### config.mk
export PLATFORM = asap7
export DESIGN_NAME = regfile_wb_scheduler
export DESIGN_NICKNAME = d
export VERILOG_FILES = /design/src/rtl/regfile_wb_scheduler.sv
export SDC_FILE = /design/constraint.sdc
export NUM_CORES = 1
export LEC_CHECK = 0
export BUFFER_PORTS_ARGS = -buffer_cell BUFx2_ASAP7_75t_R
export CAP_MARGIN = 10
export CORE_MARGIN = 2.5
export CORE_UTILIZATION = 54
export CORNER = BC
export DETAILED_ROUTE_END_ITERATION = 16
export HOLD_SLACK_MARGIN = 15.0
export PLACE_DENSITY = 0.8
export SLEW_MARGIN = 20
export SYNTH_ARGS = -nofsm -noshare
export SYNTH_HDL_FRONTEND = slang
export SYNTH_SLANG_ARGS = --single-unit
### constraint.sdc
# times in ps, capacitances in fF
create_clock -name clk -period 290 [get_ports clk]
set_clock_uncertainty 15 [all_clocks]
set_input_delay 0 -clock clk [delete_from_list [all_inputs] [get_ports clk]]
set_output_delay 0 -clock clk [all_outputs]
set_load 2 [all_outputs]
### src/rtl/regfile_wb_scheduler.sv
// Register-file write-port scheduler: ALU/load writeback arbitration plus busy scoreboard.
// Build option WB_FIXED_PRIO_EN: ALU always wins over load, no round-robin pointer.
module regfile_wb_scheduler #(
  parameter int NREG = 16,
  parameter int AW   = 4,
  parameter int DW   = 8
) (
  input  logic            clk,
  input  logic            rst,
  input  logic            iss_valid,
  input  logic [AW-1:0]   iss_rs,
  input  logic [AW-1:0]   iss_rt,
  input  logic [AW-1:0]   iss_rd,
  input  logic            iss_wr,
  output logic            iss_stall,
  input  logic            alu_valid,
  input  logic [AW-1:0]   alu_rd,
  input  logic [DW-1:0]   alu_data,
  output logic            alu_ready,
  input  logic            mem_valid,
  input  logic [AW-1:0]   mem_rd,
  input  logic [DW-1:0]   mem_data,
  output logic            mem_ready,
  output logic            rf_we,
  output logic [AW-1:0]   rf_rd,
  output logic [DW-1:0]   rf_data,
  output logic [NREG-1:0] busy_vec,
  output logic            wb_err
);

  logic [NREG-1:0] r_busy;
  logic            r_rf_we;
  logic [AW-1:0]   r_rf_rd;
  logic [DW-1:0]   r_rf_data;
  logic            r_wb_err;

  logic            w_alu_xfer;
  logic            w_mem_xfer;
  logic            w_xfer;
  logic            w_issue;
  logic [AW-1:0]   w_g_rd;
  logic [DW-1:0]   w_g_data;
  logic [NREG-1:0] w_busy_nxt;

  // RAW on either source, WAW on the destination
  assign iss_stall = iss_valid &
                     (r_busy[iss_rs] | r_busy[iss_rt] | (iss_wr & r_busy[iss_rd]));
  assign w_issue   = iss_valid & ~iss_stall & iss_wr;

`ifdef WB_FIXED_PRIO_EN
  assign alu_ready = alu_valid;
  assign mem_ready = mem_valid & ~alu_valid;
`else
  // state    | meaning
  // PRIO_ALU | ALU wins a tie (reset value, or load granted last)
  // PRIO_MEM | load wins a tie (ALU granted last)
  typedef enum logic {PRIO_ALU, PRIO_MEM} prio_e;
  prio_e r_prio;
  prio_e w_prio_nxt;

  always_ff @(posedge clk) begin
    if (rst) r_prio <= PRIO_ALU;
    else     r_prio <= w_prio_nxt;
  end

  always_comb begin
    w_prio_nxt = r_prio;
    if (w_alu_xfer)      w_prio_nxt = PRIO_MEM;
    else if (w_mem_xfer) w_prio_nxt = PRIO_ALU;
  end

  assign alu_ready = alu_valid & (~mem_valid | (r_prio == PRIO_ALU));
  assign mem_ready = mem_valid & (~alu_valid | (r_prio == PRIO_MEM));
`endif

  assign w_alu_xfer = alu_ready;
  assign w_mem_xfer = mem_ready;
  assign w_xfer     = w_alu_xfer | w_mem_xfer;
  assign w_g_rd     = w_alu_xfer ? alu_rd   : mem_rd;
  assign w_g_data   = w_alu_xfer ? alu_data : mem_data;

  // A new claim on a register overrides the retiring write's clear
  always_comb begin
    w_busy_nxt = r_busy;
    if (r_rf_we) w_busy_nxt[r_rf_rd] = 1'b0;
    if (w_issue) w_busy_nxt[iss_rd]  = 1'b1;
  end

  always_ff @(posedge clk) begin
    if (rst) begin
      r_busy    <= '0;
      r_rf_we   <= 1'b0;
      r_rf_rd   <= '0;
      r_rf_data <= '0;
      r_wb_err  <= 1'b0;
    end else begin
      r_busy  <= w_busy_nxt;
      r_rf_we <= w_xfer;
      if (w_xfer) begin
        r_rf_rd   <= w_g_rd;
        r_rf_data <= w_g_data;
      end
      if (w_xfer & ~r_busy[w_g_rd]) r_wb_err <= 1'b1;
    end
  end

  assign rf_we    = r_rf_we;
  assign rf_rd    = r_rf_rd;
  assign rf_data  = r_rf_data;
  assign busy_vec = r_busy;
  assign wb_err   = r_wb_err;

endmodule

### asap7_excerpts/config.mk
# Excerpt of asap7/config.mk
# The design's config.mk overrides what is set with ?=.
export DONT_USE_CELLS          = *x1p*_ASAP7* *xp*_ASAP7*
export DONT_USE_CELLS          += SDF* ICG*
export IO_PLACER_H             ?= M4
export IO_PLACER_V             ?= M5
export MIN_ROUTING_LAYER       ?= M2
export MIN_CLK_ROUTING_LAYER   ?= M4
export MAX_ROUTING_LAYER       ?= M7
### asap7_excerpts/tech.lef
# Excerpt of asap7/lef/asap7_tech_1x_201209.lef
LAYER M2
  TYPE ROUTING ;
  DIRECTION HORIZONTAL ;
  WIDTH 0.018 ;
  PITCH 0.045 0.036 ;
END M2
LAYER M3
  TYPE ROUTING ;
  DIRECTION VERTICAL ;
  PITCH 0.036 ;
  WIDTH 0.018 ;
END M3
LAYER M4
  TYPE ROUTING ;
  DIRECTION HORIZONTAL ;
  PITCH 0.048 ;
  WIDTH 0.024 ;
END M4
LAYER M5
  TYPE ROUTING ;
  DIRECTION VERTICAL ;
  PITCH 0.048 ;
  WIDTH 0.024 ;
END M5
LAYER M6
  TYPE ROUTING ;
  DIRECTION HORIZONTAL ;
  PITCH 0.064 ;
  WIDTH 0.032 ;
END M6
LAYER M7
  TYPE ROUTING ;
  DIRECTION VERTICAL ;
  PITCH 0.064 ;
  WIDTH 0.032 ;
  TYPE ROUTING ;
  DIRECTION VERTICAL ;
END M7
# Excerpt of asap7/lef/asap7sc7p5t_28_R_1x_220121a.lef
SITE asap7sc7p5t
  CLASS CORE ;
  SIZE 0.054 BY 0.270 ;
END asap7sc7p5t
### asap7_excerpts/setRC.tcl
# Excerpt of asap7/setRC.tcl
# kohm/um and fF/um, for estimates until the routed wires are extracted.
set_layer_rc -layer M2 -resistance 4.62311E-02 -capacitance 1.84542E-01
set_layer_rc -layer M3 -resistance 3.63251E-02 -capacitance 1.53955E-01
set_layer_rc -layer M4 -resistance 2.03083E-02 -capacitance 1.89434E-01
set_layer_rc -layer M5 -resistance 1.93005E-02 -capacitance 1.71593E-01
set_layer_rc -layer M6 -resistance 1.18619E-02 -capacitance 1.76146E-01
set_layer_rc -layer M7 -resistance 1.25311E-02 -capacitance 1.47030E-01
set_wire_rc -signal -resistance 3.23151E-02 -capacitance 1.73323E-01
set_wire_rc -clock -resistance 5.13971E-02 -capacitance 1.44549E-01
### asap7_excerpts/cells.lib
/* Parts of the Liberty data used for synthesis and timing (excerpt, values as in the source). It
   holds, for a selection of cell families, the type with the most total area after synthesis of the
   first run. Some cells of the worst setup path after synthesis of the first run are included.
   Delay tables are given for some arcs of that path. Where several tables fit an arc's edges, the
   slowest sets its delay; tables that set no delay on this path are left out. All files have the
   units and conditions of the first. Everything else is left out. */
/* asap7/lib/NLDM/asap7sc7p5t_AO_RVT_FF_nldm_211120.lib.gz */
library (asap7sc7p5t_AO_RVT_FF_nldm_211120) {
  delay_model : table_lookup;
  capacitive_load_unit (1,ff);
  leakage_power_unit : "1pW";
  time_unit : "1ps";
  voltage_unit : "1V";
  nom_temperature : 0;
  nom_voltage : 0.77;
  operating_conditions (PVT_0P77V_0C) {
    process : 1;
    temperature : 0;
    voltage : 0.77;
  }
  cell (AO21x1_ASAP7_75t_R) {
    area : 0.08748;
    leakage_power () {
      value : 82.0151;
    }
    pin (Y) {
      direction : output;
      function : "(A1 * A2) + (B)";
    }
    pin (A1) {
      direction : input;
      capacitance : 0.620008;
      rise_capacitance : 0.620008;
      fall_capacitance : 0.611597;
    }
    pin (A2) {
      direction : input;
      capacitance : 0.634173;
      rise_capacitance : 0.634173;
      fall_capacitance : 0.634001;
    }
    pin (B) {
      direction : input;
      capacitance : 0.634463;
      rise_capacitance : 0.626818;
      fall_capacitance : 0.634463;
    }
  }
}
/* asap7/lib/NLDM/asap7sc7p5t_INVBUF_RVT_FF_nldm_220122.lib.gz */
library (asap7sc7p5t_INVBUF_RVT_FF_nldm_211120) {
  lu_table_template (delay_template_7x7_x1) {
    variable_1 : input_net_transition;
    variable_2 : total_output_net_capacitance;
  }
  cell (BUFx6f_ASAP7_75t_R) {
    area : 0.1458;
    pin (Y) {
      direction : output;
      function : "A";
      timing () {
        related_pin : "A";
        timing_sense : positive_unate;
        timing_type : combinational;
        cell_fall (delay_template_7x7_x1) {
          index_1 ("5, 10, 20, 40, 80, 160, 320");
          index_2 ("2.88, 5.76, 11.52, 23.04, 46.08, 92.16, 184.32");
          values ( \
            "11.6621, 13.293, 16.0337, 20.8956, 30.1405, 48.369, 84.7359", \
            "13.3651, 14.9841, 17.745, 22.5971, 31.841, 50.0699, 86.4332", \
            "16.4406, 18.0847, 20.795, 25.6444, 34.9128, 53.1437, 89.5148", \
            "20.8547, 22.59, 25.426, 30.38, 39.6808, 57.9089, 94.2168", \
            "27.0463, 28.9333, 31.9833, 37.1106, 46.4456, 64.7215, 101.006", \
            "35.7222, 37.8226, 41.1084, 46.4533, 55.8543, 74.0139, 110.301", \
            "48.2373, 50.5824, 54.2681, 60.1279, 69.7688, 87.9994, 124.265" \
          );
        }
      }
    }
    pin (A) {
      direction : input;
      capacitance : 1.33316;
      rise_capacitance : 1.33316;
      fall_capacitance : 1.32962;
    }
  }
}
/* asap7/lib/NLDM/asap7sc7p5t_OA_RVT_FF_nldm_211120.lib.gz */
library (asap7sc7p5t_OA_RVT_FF_nldm_211120) {
  lu_table_template (delay_template_7x7_x1) {
    variable_1 : input_net_transition;
    variable_2 : total_output_net_capacitance;
  }
  cell (OA211x2_ASAP7_75t_R) {
    area : 0.11664;
    leakage_power () {
      value : 109.87;
    }
    pin (Y) {
      direction : output;
      function : "(A1 * B * C) + (A2 * B * C)";
    }
    pin (A1) {
      direction : input;
      capacitance : 0.541166;
      rise_capacitance : 0.536639;
      fall_capacitance : 0.541166;
    }
    pin (A2) {
      direction : input;
      capacitance : 0.570419;
      rise_capacitance : 0.570067;
      fall_capacitance : 0.570419;
    }
    pin (B) {
      direction : input;
      capacitance : 0.437017;
      rise_capacitance : 0.437017;
      fall_capacitance : 0.430291;
    }
    pin (C) {
      direction : input;
      capacitance : 0.447261;
      rise_capacitance : 0.447261;
      fall_capacitance : 0.439142;
    }
  }
  cell (OAI22x1_ASAP7_75t_R) {
    area : 0.1458;
    pin (Y) {
      direction : output;
      function : "(!A1 * !A2) + (!B1 * !B2)";
      timing () {
        related_pin : "A2";
        timing_sense : negative_unate;
        timing_type : combinational;
        when : "(!A1 * B1 * !B2)";
        cell_rise (delay_template_7x7_x1) {
          index_1 ("5, 10, 20, 40, 80, 160, 320");
          index_2 ("0.72, 1.44, 2.88, 5.76, 11.52, 23.04, 46.08");
          values ( \
            "7.37421, 9.38994, 13.2376, 20.7513, 35.47, 64.6304, 122.882", \
            "8.87031, 10.8412, 14.685, 22.2502, 36.9706, 66.1247, 124.354", \
            "11.1002, 13.6362, 17.8157, 25.283, 40.0352, 69.1907, 127.429", \
            "14.253, 17.5424, 22.951, 31.5837, 46.4873, 75.6127, 133.583", \
            "18.7911, 22.9793, 29.9468, 41.3655, 59.1375, 88.2907, 146.204", \
            "25.7618, 30.9559, 39.7379, 54.5171, 77.4222, 113.722, 172.232", \
            "36.1293, 42.7219, 54.0569, 72.8245, 103.007, 149.811, 223.638" \
          );
        }
      }
    }
    pin (A1) {
      direction : input;
      capacitance : 1.19764;
      rise_capacitance : 1.18129;
      fall_capacitance : 1.19764;
    }
    pin (A2) {
      direction : input;
      capacitance : 1.33519;
      rise_capacitance : 1.33519;
      fall_capacitance : 1.33423;
    }
    pin (B1) {
      direction : input;
      capacitance : 1.10439;
      rise_capacitance : 1.10301;
      fall_capacitance : 1.10439;
    }
    pin (B2) {
      direction : input;
      capacitance : 1.24926;
      rise_capacitance : 1.24926;
      fall_capacitance : 1.23281;
    }
  }
}
/* asap7/lib/NLDM/asap7sc7p5t_SIMPLE_RVT_FF_nldm_211120.lib.gz */
library (asap7sc7p5t_SIMPLE_RVT_FF_nldm_250407) {
  lu_table_template (delay_template_7x7) {
    variable_1 : input_net_transition;
    variable_2 : total_output_net_capacitance;
  }
  cell (AND2x2_ASAP7_75t_R) {
    area : 0.08748;
    cell_leakage_power : 91.3895;
    leakage_power () {
      value : 91.3895;
    }
    pin (Y) {
      direction : output;
      function : "(A * B)";
    }
    pin (A) {
      direction : input;
      capacitance : 0.565527;
      rise_capacitance : 0.565527;
      fall_capacitance : 0.554236;
    }
    pin (B) {
      direction : input;
      capacitance : 0.577011;
      rise_capacitance : 0.576139;
      fall_capacitance : 0.577011;
    }
  }
  cell (NAND2x1_ASAP7_75t_R) {
    area : 0.08748;
    cell_leakage_power : 73.0228;
    leakage_power () {
      value : 73.0228;
    }
    pin (Y) {
      direction : output;
      function : "(!A) + (!B)";
    }
    pin (A) {
      direction : input;
      capacitance : 1.07898;
      rise_capacitance : 1.07898;
      fall_capacitance : 1.04531;
    }
    pin (B) {
      direction : input;
      capacitance : 1.08055;
      rise_capacitance : 1.07894;
      fall_capacitance : 1.08055;
    }
  }
  cell (OR5x1_ASAP7_75t_R) {
    area : 0.11664;
    pin (Y) {
      direction : output;
      function : "(A) + (B) + (C) + (D) + (E)";
      timing () {
        related_pin : "E";
        timing_sense : positive_unate;
        timing_type : combinational;
        cell_fall (delay_template_7x7) {
          index_1 ("5, 10, 20, 40, 80, 160, 320");
          index_2 ("0.72, 1.44, 2.88, 5.76, 11.52, 23.04, 46.08");
          values ( \
            "31.5083, 34.6834, 39.835, 48.3359, 63.0679, 90.3514, 143.77", \
            "32.3439, 35.5111, 40.6736, 49.1681, 63.9006, 91.1815, 144.6", \
            "33.7983, 36.968, 42.1233, 50.6051, 65.3382, 92.6386, 146.06", \
            "36.176, 39.3605, 44.5211, 53.0345, 67.7755, 95.0875, 148.482", \
            "39.1863, 42.4702, 47.7857, 56.4203, 71.3412, 98.781, 152.188", \
            "43.464, 46.8916, 52.3713, 61.2829, 76.4368, 104.05, 157.606", \
            "50.9656, 54.6716, 60.5459, 69.905, 85.5438, 113.487, 167.243" \
          );
        }
      }
    }
    pin (A) {
      direction : input;
      capacitance : 0.56734;
      rise_capacitance : 0.56734;
      fall_capacitance : 0.565436;
    }
    pin (B) {
      direction : input;
      capacitance : 0.522478;
      rise_capacitance : 0.511084;
      fall_capacitance : 0.522478;
    }
    pin (C) {
      direction : input;
      capacitance : 0.520474;
      rise_capacitance : 0.508527;
      fall_capacitance : 0.520474;
    }
    pin (D) {
      direction : input;
      capacitance : 0.52088;
      rise_capacitance : 0.508005;
      fall_capacitance : 0.52088;
    }
    pin (E) {
      direction : input;
      capacitance : 0.561649;
      rise_capacitance : 0.547954;
      fall_capacitance : 0.561649;
    }
  }
}
/* asap7/lib/NLDM/asap7sc7p5t_SEQ_RVT_FF_nldm_220123.lib */
library (asap7sc7p5t_SEQ_RVT_FF_nldm_220123) {
  cell (DFFHQNx1_ASAP7_75t_R) {
    area : 0.2916;
    leakage_power () {
      value : 150.698;
    }
    pin (QN) {
      direction : output;
      function : "IQN";
    }
    pin (CLK) {
      direction : input;
      capacitance : 0.52201;
      rise_capacitance : 0.517449;
      fall_capacitance : 0.52201;
    }
    pin (D) {
      direction : input;
      capacitance : 0.62135;
      rise_capacitance : 0.62135;
      fall_capacitance : 0.619256;
    }
    ff (IQN,IQNN) {
      clocked_on : "CLK";
      next_state : "!D";
    }
  }
}
# ---- The excerpt's cells in the synthesized netlist of the first run
# cell count area_um2
set synth_cell_usage {}
lappend synth_cell_usage {DFFHQNx1 31 9.040}
lappend synth_cell_usage {OA211x2 39 4.549}
lappend synth_cell_usage {NAND2x1 42 3.674}
lappend synth_cell_usage {AND2x2 32 2.799}
lappend synth_cell_usage {AO21x1 32 2.799}
lappend synth_cell_usage {OAI22x1 7 1.021}
lappend synth_cell_usage {BUFx6f 3 0.437}
lappend synth_cell_usage {OR5x1 1 0.117}
lappend synth_cell_usage {{other types (20)} 122 10.060}
lappend synth_cell_usage {total 309 34.496}

# ---- Slew, load and delay along the worst setup path after synthesis of the first run
# OpenSTA, ideal clock, no wires.
dict set report synth_launch {
  path_kind {register -> register}
  launch_clock_arrival_ps 0.0
}
# cell pins edges input_slew_ps load_fF cell_delay_ps
set synth_arcs {}
lappend synth_arcs {DFFHQNx1 CLK->QN rise->rise 0.0 4.37 45.7}
lappend synth_arcs {INVx1 A->Y rise->fall 34.2 2.54 16.2}
lappend synth_arcs {OA211x2 A1->Y fall->fall 20.1 0.61 24.0}
lappend synth_arcs {OR3x1 B->Y fall->fall 9.2 0.63 19.8}
lappend synth_arcs {AND3x1 C->Y fall->fall 8.1 0.61 12.2}
lappend synth_arcs {OR4x2 C->Y fall->fall 5.7 4.32 37.2}
lappend synth_arcs {OR5x1 E->Y fall->fall 19.6 1.33 36.4}
lappend synth_arcs {BUFx6f A->Y fall->fall 14.7 4.93 16.0}
lappend synth_arcs {OAI22x1 A2->Y fall->rise 7.8 0.62 7.9}
dict set report synth_capture {
  arrival_ps 215.3
  required_time_ps 262.3
  setup_slack_ps 47.0
}

==> reports/qor.yml, run 1 <==
outcome: "completed"
place_hpwl_um: 746
critPathMaxFanout: 6
leakagePower_nw: 31.3
fp-row-count: 28
p_total_mw: 0.431
die_w_um: 13.0
syn-num-nets: 351
maxSlewHeadroom_pct: 75.5
initial_core_util_pct: 57.5
htree_levels: 2
synth_top_cell_by_area: "DFFHQNx1"
dr_wl_m4_um: 161
cts_tree: "built"
dr.pass1.iters: 4
clock_latency_ps: 39
layout.cells.non_filler: 532
clock.fmax_ghz: 3.64
ys_seq_area_share_pct: 26.2
start_kind: "flip-flop"
grt_use_m2_pct: 15.9
drive_gt1_share_pct: 57.1
vias: 3720
critical_path_arrival_ps: 290
gr-usage-m3_pct: 17.1
tns_ps: 0
grt_usage_pct: 8.12
wl_m2_um: 340
fin_crit_ps: 275
rsz0062_at_grt: "no"
cpMaxStageDelayCell: "DFFHQNx2"
grt_pass1_vias: 3388
cts.path.max_buffers: 2
wl_m3_um: 571
synth_top_area_share_pct: 26.2
required_ps: 305
n_antenna_cell: 0
synth_warnings: 1
cp_cell_sequence: "BUFx3, NAND2x1, OA211x2, OR3x1, AND3x1, AO21x2, OR5x1, BUFx2, OAI22x1, BUFx2"
powerDensity_nw_per_um2: 8950
placed_cell_area_um2: 40.2
avgSynthCellArea_um2: 0.112
grt_util_m4_pct: 3.24
synth-seq-cells: 31
r2r_slack_ps: 15
design.core.area_um2: 60.0
globalplace.congestion: 0.561
drtAntennaViolNets: 0
io_pins: 75
cpPeakStageDelay_ps: 55
wl_um: 1150
min_period_over_period_pct: 94.7
cts.sinks: 31
cts_buffers: 5
rr_startpoint: "busy_vec[7]$_SDFF_PP0_"
dp.cells: 425
drt-vias-per-instance: 6.99
fin_area_um2: 48.1
io_buffers: 74
synth_area_um2: 34.5
ir_drop_uv: 2890
setup.worst_path.start: "busy_vec[7]$_SDFF_PP0_"
grt_max_degree: 21
synthToLayoutAreaGrowth_pct: 39.6
setup_viol: 0
min_path_type: "input pin to flip-flop"
critPathMostFrequentCell: "BUFx2"
ys_top_cells_by_area: "DFFHQNx1, OA211x2, NAND2x1, AND2x2, AO21x1"
synthDistinctLibCells: 28
wl_per_cell_um: 2.15
grt-ovfl-total: 0
top_usage_layer: "M3"
nets: 517
die_h_um: 13.0
whs_ps: 16.7
fill_cells: 279
clk_transition_reported_paths_ps: 25
maxCapViolCount: 0
drc: 0
die_area_um2: 169
layout_commonest_cell: "BUFx2"
hold_start: "rst"
cts_root_buffer: "BUFx2"
final_cell_mix: "BUFx2, INVx1, NAND2x1"
drt_iter0_markers: 146
drv_slew: 0
grt_first_pass_wirelength_um: 1760
postSynthCellCount: 309
crit_type: "flip-flop to flip-flop"
hold_violations: 0
cp-end-kind: "flip-flop"
tightest_slew_ps: 78.5
-- Yosys cell counts --
master / count
OR5x1: 1
OA211x2: 39
BUFx3: 3
AOI21x1: 2
NOR2x1: 6
OR4x1: 2
AO211x2: 1
BUFx6f: 3
AO21x1: 32
OR3x1: 15
DFFHQNx1: 31
BUFx4f: 2
OA22x2: 2
OA33x2: 1
AND2x2: 32
AND3x1: 9
NOR3x1: 2
OR4x2: 1
OAI22x1: 7
BUFx2: 8
AO32x1: 1
OAI21x1: 1
AND4x1: 6
OA21x2: 4
AOI211x1: 8
INVx1: 47
NAND2x1: 42
AO21x2: 1
-- final cells by class --
cell class	instances	area, um2	share of cell area [%]
Clock buffer	6	0.437	0.909
Tap cell	56	1.63	3.39
Timing Repair Buffer	175	12.8	26.7
Multi-Input combinational cell	215	21.9	45.5
Inverter	47	2.06	4.27
Sequential cell	31	9.16	19.0
Clock inverter	2	0.146	0.303
-- where the power goes --
part           switching [mW]  internal (mW)
clock                  0.0609         0.0313
sequential            0.00796          0.169
combinational          0.0752         0.0860
total                   0.144          0.287
-- stage by stage --
stage / setup slack (ps) / util [%]
2_1_floorplan: 47.0 / -
3_3_place_gp: 41.9 / 67.0
3_5_place_dp: 39.4 / 67.0
4_1_cts: 5.51 / 79.6
5_1_grt: 12.0 / 80.2
6_report: 15.2 / 80.2
-- registers in the layout (all words and copies together) (netlist names) --
| register | cells |
|---|---|
| rf_we | 1 |
| busy_vec | 16 |
| rf_rd | 4 |
| rf_data | 8 |
| wb_err | 1 |
| r_prio | 1 |
-- timing repair --
item | CTS | global route
hold buffers | 96 | 1
endpoints found under the setup margin | 0 | 3
setup buffers | 0 | 3
hold endpoints to repair | 31 | 1
resized for setup | 0 | 8
-- final timing paths --
check | depth (start not counted) | endpoint
max reg2reg | 10 | busy_vec[8]$_SDFF_PP0_
max | 10 | busy_vec[8]$_SDFF_PP0_
min | 7 | wb_err$_SDFFE_PP0P_
min reg2reg | 2 | wb_err$_SDFFE_PP0P_
-- logic make-up after synthesis --
logic type	count (synthesis)	synth area share, %
AO/OA/AOI/OAI	99	33.1
buffers and inverters	63	10.4
AND/OR/NAND/NOR	116	30.3
flip-flops	31	26.2
-- metal layers --
| layer | part of all wire (%) | vias up |
|---|---|---|
| M4 | 14 | 69 |
| M1 | - | 1403 |
| M6 | 0 | 0 |
| M5 | 6.4 | 0 |
| M2 | 30 | 1912 |
| M3 | 50 | 336 |
| M7 | 0 | - |
-- worst max-delay path: cells and delay by family (launching register included) --
family | cells | cell delay, ps
flops | 1 | 55
compound gates | 3 | 64
simple gates | 4 | 72
buf+inv | 3 | 57
Note: power is estimated with default switching activity, not from simulation.
==> inputs of run 2 (changes only) <==
ABC_AREA = 1   (was unset)
CORE_UTILIZATION = 55   (was 54)
==> run 2 against run 1 <==
Net effect: combinational power up 6%; highest routed layer is now M7; critical endpoint is now iss_stall; worst setup slack improved by 5.2 ps; first-iteration DRC count is 67% lower; worst hold slack lost 0.55 ps; via count increased by 5.8%; die area rose by 11%; design area grew 13%; core utilization fell by 4.9 points; critical path type is now flip-flop to primary output.
==> reports/qor.yml, run 2 <==
drt-vias-per-instance: 6.64
initial_core_util_pct: 57.5
crit_type: "flip-flop to primary output"
postCtsSetupBuffers: 0
grt_pass1_vias: 3742
cpPeakStageDelay_ps: 61
synth_ff_type: "DFFHQNx1"
yosys-top-cells-count: "AOI21x1, INVx1, NOR2x1"
synthDistinctLibCells: 28
required_ps: 275
grt-ovfl-total: 0
min_path_type: "input pin to flip-flop"
powerDensity_nw_per_um2: 8880
hold_start: "mem_rd[1]"
globalplace.congestion: 0.602
maxSlewHeadroom_pct: 68.9
grt_usage_pct: 7.81
synth-seq-cells: 31
outcome: "completed"
wl_per_cell_um: 2.13
layout_commonest_cell: "BUFx2"
setup.worst_path.start: "busy_vec[4]$_SDFF_PP0_"
hold_violations: 0
cpMaxStageDelayCell: "DFFHQNx1"
drtAntennaViolNets: 0
cp-end-kind: "primary output"
fp-row-count: 31
ys_seq_area_share_pct: 21.8
critical_path_arrival_ps: 255
drt_iter0_markers: 48
die_w_um: 13.7
drive_gt1_share_pct: 44.1
design.core.area_um2: 72.3
drc: 0
cts.path.max_buffers: 2
clk_transition_reported_paths_ps: 26
start_kind: "flip-flop"
synth_warnings: 1
avgSynthCellArea_um2: 0.114
nets: 572
tightest_slew_ps: 99.4
layout.cells.non_filler: 593
cts_tree: "built"
p_total_mw: 0.484
clock.fmax_ghz: 3.71
cts_buffers: 5
io_buffers: 74
grt_first_pass_wirelength_um: 1930
rr_startpoint: "busy_vec[4]$_SDFF_PP0_"
vias: 3937
yosys.cell_count.top_type: "AOI21x1"
final_cell_mix: "BUFx2, AOI21x1, INVx1"
ir_drop_uv: 3340
cts_root_buffer: "BUFx2"
wl_um: 1260
drv_slew: 0
syn-num-nets: 405
place_hpwl_um: 818
cts.sinks: 31
rsz0062_at_grt: "no"
ys_top_cells_by_area: "DFFHQNx1, AOI21x1, NOR2x1, OAI21x1, AO21x1"
synth_top_cell_by_area: "DFFHQNx1"
synth_top_area_share_pct: 21.8
leakagePower_nw: 32.2
die_h_um: 13.7
grt_max_degree: 18
min_period_over_period_pct: 92.9
largest_reg_flops: 16
dr.pass1.iters: 4
async_flop_share_pct: 0
cpLargestDelayFamily: "simple AND/OR/NAND/NOR gates"
setup_viol: 0
cp_cell_sequence: "NOR2x1, OAI21x1, AOI21x1, NOR2x1, AOI21x1, NOR3x2, NOR2x1, BUFx2"
synth_area_um2: 41.6
postSynthCellCount: 363
io_pins: 75
dp.cells: 476
path_buf_inv: 1
n_antenna_cell: 0
maxCapViolCount: 0
synthToLayoutAreaGrowth_pct: 31.1
critPathMaxFanout: 17
tns_ps: 0
htree_levels: 2
clock_latency_ps: 40
die_area_um2: 187
critPathMostFrequentCell: "NOR2x1"
fin_crit_ps: 270
-- run 2: layer usage --
metal	vias to the layer above	GRT usage (%)	wire (um)
M1	1533	-	-
M2	1997	15.2	387
M3	316	16.6	644
M4	85	2.66	132
M5	4	3.23	92
M6	2	0	0
M7	-	0	3
-- run 2: area by class of cell --
| type | instances | area (um2) |
|---|---|---|
| multi-input cells | 251 | 26.5 |
| fillers | 349 | 17.8 |
| repair buffers | 185 | 13.5 |
| flip-flops and latches | 31 | 9.04 |
| inverters | 56 | 2.68 |
| well taps | 62 | 1.81 |
| clock buffers | 6 | 0.802 |
| clock inverters | 2 | 0.146 |
-- run 2: cells by family after synthesis --
family / Yosys count / synth area share (%)
AOI/OAI and AO/OA: 138 / 35.9
buffers and inverters: 81 / 14.5
DFF: 31 / 21.8
and+or+nand+nor: 113 / 27.9
-- run 2: worst register-to-register path: stages (launching register included) --
cell	delay (ps)
DFFHQNx1	61
NOR2x1	21
OAI21x1	14
AOI21x1	11
NOR2x1	11
AOI21x1	13
NOR3x2	42
NAND3x1	18
BUFx2	18
AOI21x1	8
BUFx2	16
-- run 2: stage by stage --
step / utilization [%] / area (um2) / worst slack [ps] / hold slack, ps
floorplan: - / 41.6 / 84.1 / -5.94
global placement: 63.0 / 45.6 / 66.8 / 11.9
detailed placement: 63.0 / 45.6 / 64.8 / 12.3
CTS: 74.5 / 53.9 / 28.1 / -15.8
global route: 75.3 / 54.5 / 13.3 / 16.4
finish: 75.3 / 54.5 / 20.5 / 16.2
-- run 2: report_power, final --
part / switching, mW / total, mW / internal (mW) / leakage (nW)
Sequential: 0.00590 / 0.175 / 0.169 / 5.02
Combinational: 0.0952 / 0.170 / 0.0748 / 26.4
Clock: 0.0662 / 0.139 / 0.0728 / 0.772
Total: 0.167 / 0.484 / 0.316 / 32.2
-- run 2: repair_timing --
action / 4_1_cts / 5_1_grt
hold endpoints to repair: 31 / 4
hold buffers: 101 / 8
resized for setup: 0 / 0
-- run 2: final timing paths --
| kind | endpoint | slack (ps) | cells after the start |
|---|---|---|---|
| setup / recovery | iss_stall | 20 | 8 |
| hold / removal | rf_rd[1]$_SDFFE_PP0P_ | 16 | 7 |
| setup reg to reg | busy_vec[7]$_SDFF_PP0_ | 38 | 10 |
| hold reg to reg | rf_data[0]$_SDFFE_PP0P_ | 43 | 3 |
==> inputs of run 3 (changes only) <==
CORE_ASPECT_RATIO = 0.8   (was unset)
==> run 3 against run 2 <==
Net effect: count of clock-buffer cells in the layout is 1 higher; register-to-register slack better by 3 ps; first-iteration DRC count is 42% higher; wire length is 4.3% lower; non-clock buffer count stayed put; via count is 1.1% lower; sequential share of layout area is 0.13 points higher; sequential power hardly changed; cell count is 1.2% lower; critical path type unchanged; critical path depth stayed put; critical endpoint unchanged; worst hold slack worse by 0.98 ps.
==> reports/qor.yml, run 3 (synthesis results as in run 2) <==
wl_um: 1210
cpPeakStageDelay_ps: 62
rsz0062_at_grt: "no"
grt_max_degree: 18
final_cell_mix: "BUFx2, AOI21x1, INVx1"
fin_util_pct: 74.0
leakagePower_nw: 32.1
clock.fmax_ghz: 3.80
drive_gt1_share_pct: 44.0
min_period_over_period_pct: 90.9
powerDensity_nw_per_um2: 8430
internal_power_mw: 0.298
outcome: "completed"
globalplace.congestion: 0.578
path_depth: 8
cts_tree: "built"
drv_slew: 0
wl_m2_um: 411
p_sw_share_pct: 34.6
min_path_type: "input pin to flip-flop"
critPathMaxFanout: 17
grt_pass1_vias: 3674
start_kind: "flip-flop"
seq_power_share_pct: 38.3
vias: 3893
tns_ps: 0
clock_latency_ps: 39
cts_buffers: 5
tightest_slew_ps: 95.7
drc: 0
die_area_um2: 188
n_antenna_cell: 0
place_hpwl_um: 815
synthToLayoutAreaGrowth_pct: 30.1
r2r_cells: 10
critical_path_arrival_ps: 248
crit_type: "flip-flop to primary output"
highest_layer: "M5"
drtAntennaViolNets: 0
grt_usage_pct: 7.59
clk_transition_reported_paths_ps: 23
dr.pass1.iters: 4
setup_viol: 0
nets: 572
die_h_um: 12.8
cpLargestDelayFamily: "simple AND/OR/NAND/NOR gates"
p_total_mw: 0.456
fp-row-count: 28
grt-ovfl-total: 0
r2r_slack_ps: 41
io_pins: 75
die_w_um: 14.7
rr_startpoint: "busy_vec[0]$_SDFF_PP0_"
drt-vias-per-instance: 6.64
largest_reg_flops: 16
dr_wl_m4_um: 134
timing.rr.end: "busy_vec[10]$_SDFF_PP0_"
fill_cells: 354
fin_crit_ps: 263
p_switching_mw: 0.158
wl_m3_um: 596
cpMaxStageDelayCell: "DFFHQNx1"
ir_drop_uv: 2670
hold_violations: 0
wl_per_cell_um: 2.06
maxCapViolCount: 0
critPathMostFrequentCell: "NOR2x1"
grt_first_pass_wirelength_um: 1840
required_ps: 275
crit_end: "iss_stall"
drt_iter0_markers: 68
hold_start: "mem_valid"
power.share.clock_pct: 24.6
layout_commonest_cell: "BUFx2"
ctsResizeCount: 0
cp_cell_sequence: "NOR2x1, OAI21x1, AOI21x1, NOR2x1, AOI21x1, NOR3x2, NOR2x1, BUFx2"
cp-end-kind: "primary output"
design.core.area_um2: 73.1
io_buffers: 74
htree_levels: 2
maxSlewHeadroom_pct: 70.1
power_frac_comb_pct: 37.1
timing.final.ws_setup_ps: 26.5
initial_core_util_pct: 56.9
setup.worst_path.start: "busy_vec[12]$_SDFF_PP0_"
cts.path.max_buffers: 2
path_buf_inv: 1
cts_root_buffer: "BUFx2"
cts.sinks: 31
pre_cts_slack_ps: 62.5
-- run 3: cell count changes in the layout (fill, tap and decap cells not counted) --
| cell | before | now |
|---|---|---|
| BUFx4f | 0 | 1 |
| BUFx12 | 0 | 1 |
| INVx3 | 2 | 0 |
| BUFx24 | 1 | 0 |
-- run 3: worst min path at each step --
| stage | cells after the start | slack, ps | to |
|---|---|---|---|
| floorplan | 2 | -6 | busy_vec[1]$_SDFF_PP0_ |
| detailed placement | 2 | 12 | r_prio$_SDFFE_PP0P_ |
| global placement | 2 | 12 | r_prio$_SDFFE_PP0P_ |
| global route | 6 | 15 | r_prio$_SDFFE_PP0P_ |
| finish | 6 | 15 | r_prio$_SDFFE_PP0P_ |
| CTS | 4 | -14 | rf_data[0]$_SDFFE_PP0P_ |
-- run 3: power by group through the flow --
stage / Clock, mW / Sequential (mW) / Combinational, mW
global route: 0.115 / 0.175 / 0.175
CTS: 0.109 / 0.175 / 0.163
global placement: 0 / 0.181 / 0.132
detailed placement: 0 / 0.181 / 0.132
floorplan: 0 / 0.179 / 0.116
finish: 0.112 / 0.175 / 0.169
-- run 3: layout make-up --
class / count / area (um2) / area share (%)
repair buffers: 185 / 13.5 / 25.0
clock buffers: 7 / 0.714 / 1.32
inverters: 56 / 2.68 / 4.96
well taps: 56 / 1.63 / 3.02
flip-flops and latches: 31 / 9.04 / 16.7
multi-input cells: 251 / 26.5 / 49.0
-- run 3: layer usage --
metal / global-route usage (%) / vias to the layer above
M5: 2.77 / 0
M3: 15.6 / 284
M7: 0 / -
M6: 0 / 0
M1: - / 1533
M4: 2.43 / 70
M2: 15.9 / 2006
-- run 3: per-stage QoR --
stage	hold WS, ps	area, um2	std cells
floorplan	-5.94	41.6	363
global placement	11.6	45.4	470
detailed placement	12.1	45.4	470
CTS	-14.3	53.6	579
global route	15.3	54.1	586
finish	15.2	54.1	586
-- run 3: tightest hold or removal path, cell delays in order --
cell and delay [ps]:
BUFx2 10, BUFx2 12, INVx1 7, AO21x1 15
OA211x2 23, BUFx2 13
-- run 3: what timing repair did --
action                                 in CTS  in global routing
hold buffers                              102                  7
setup buffers                               0                  0
endpoints found under the hold margin      31                  3
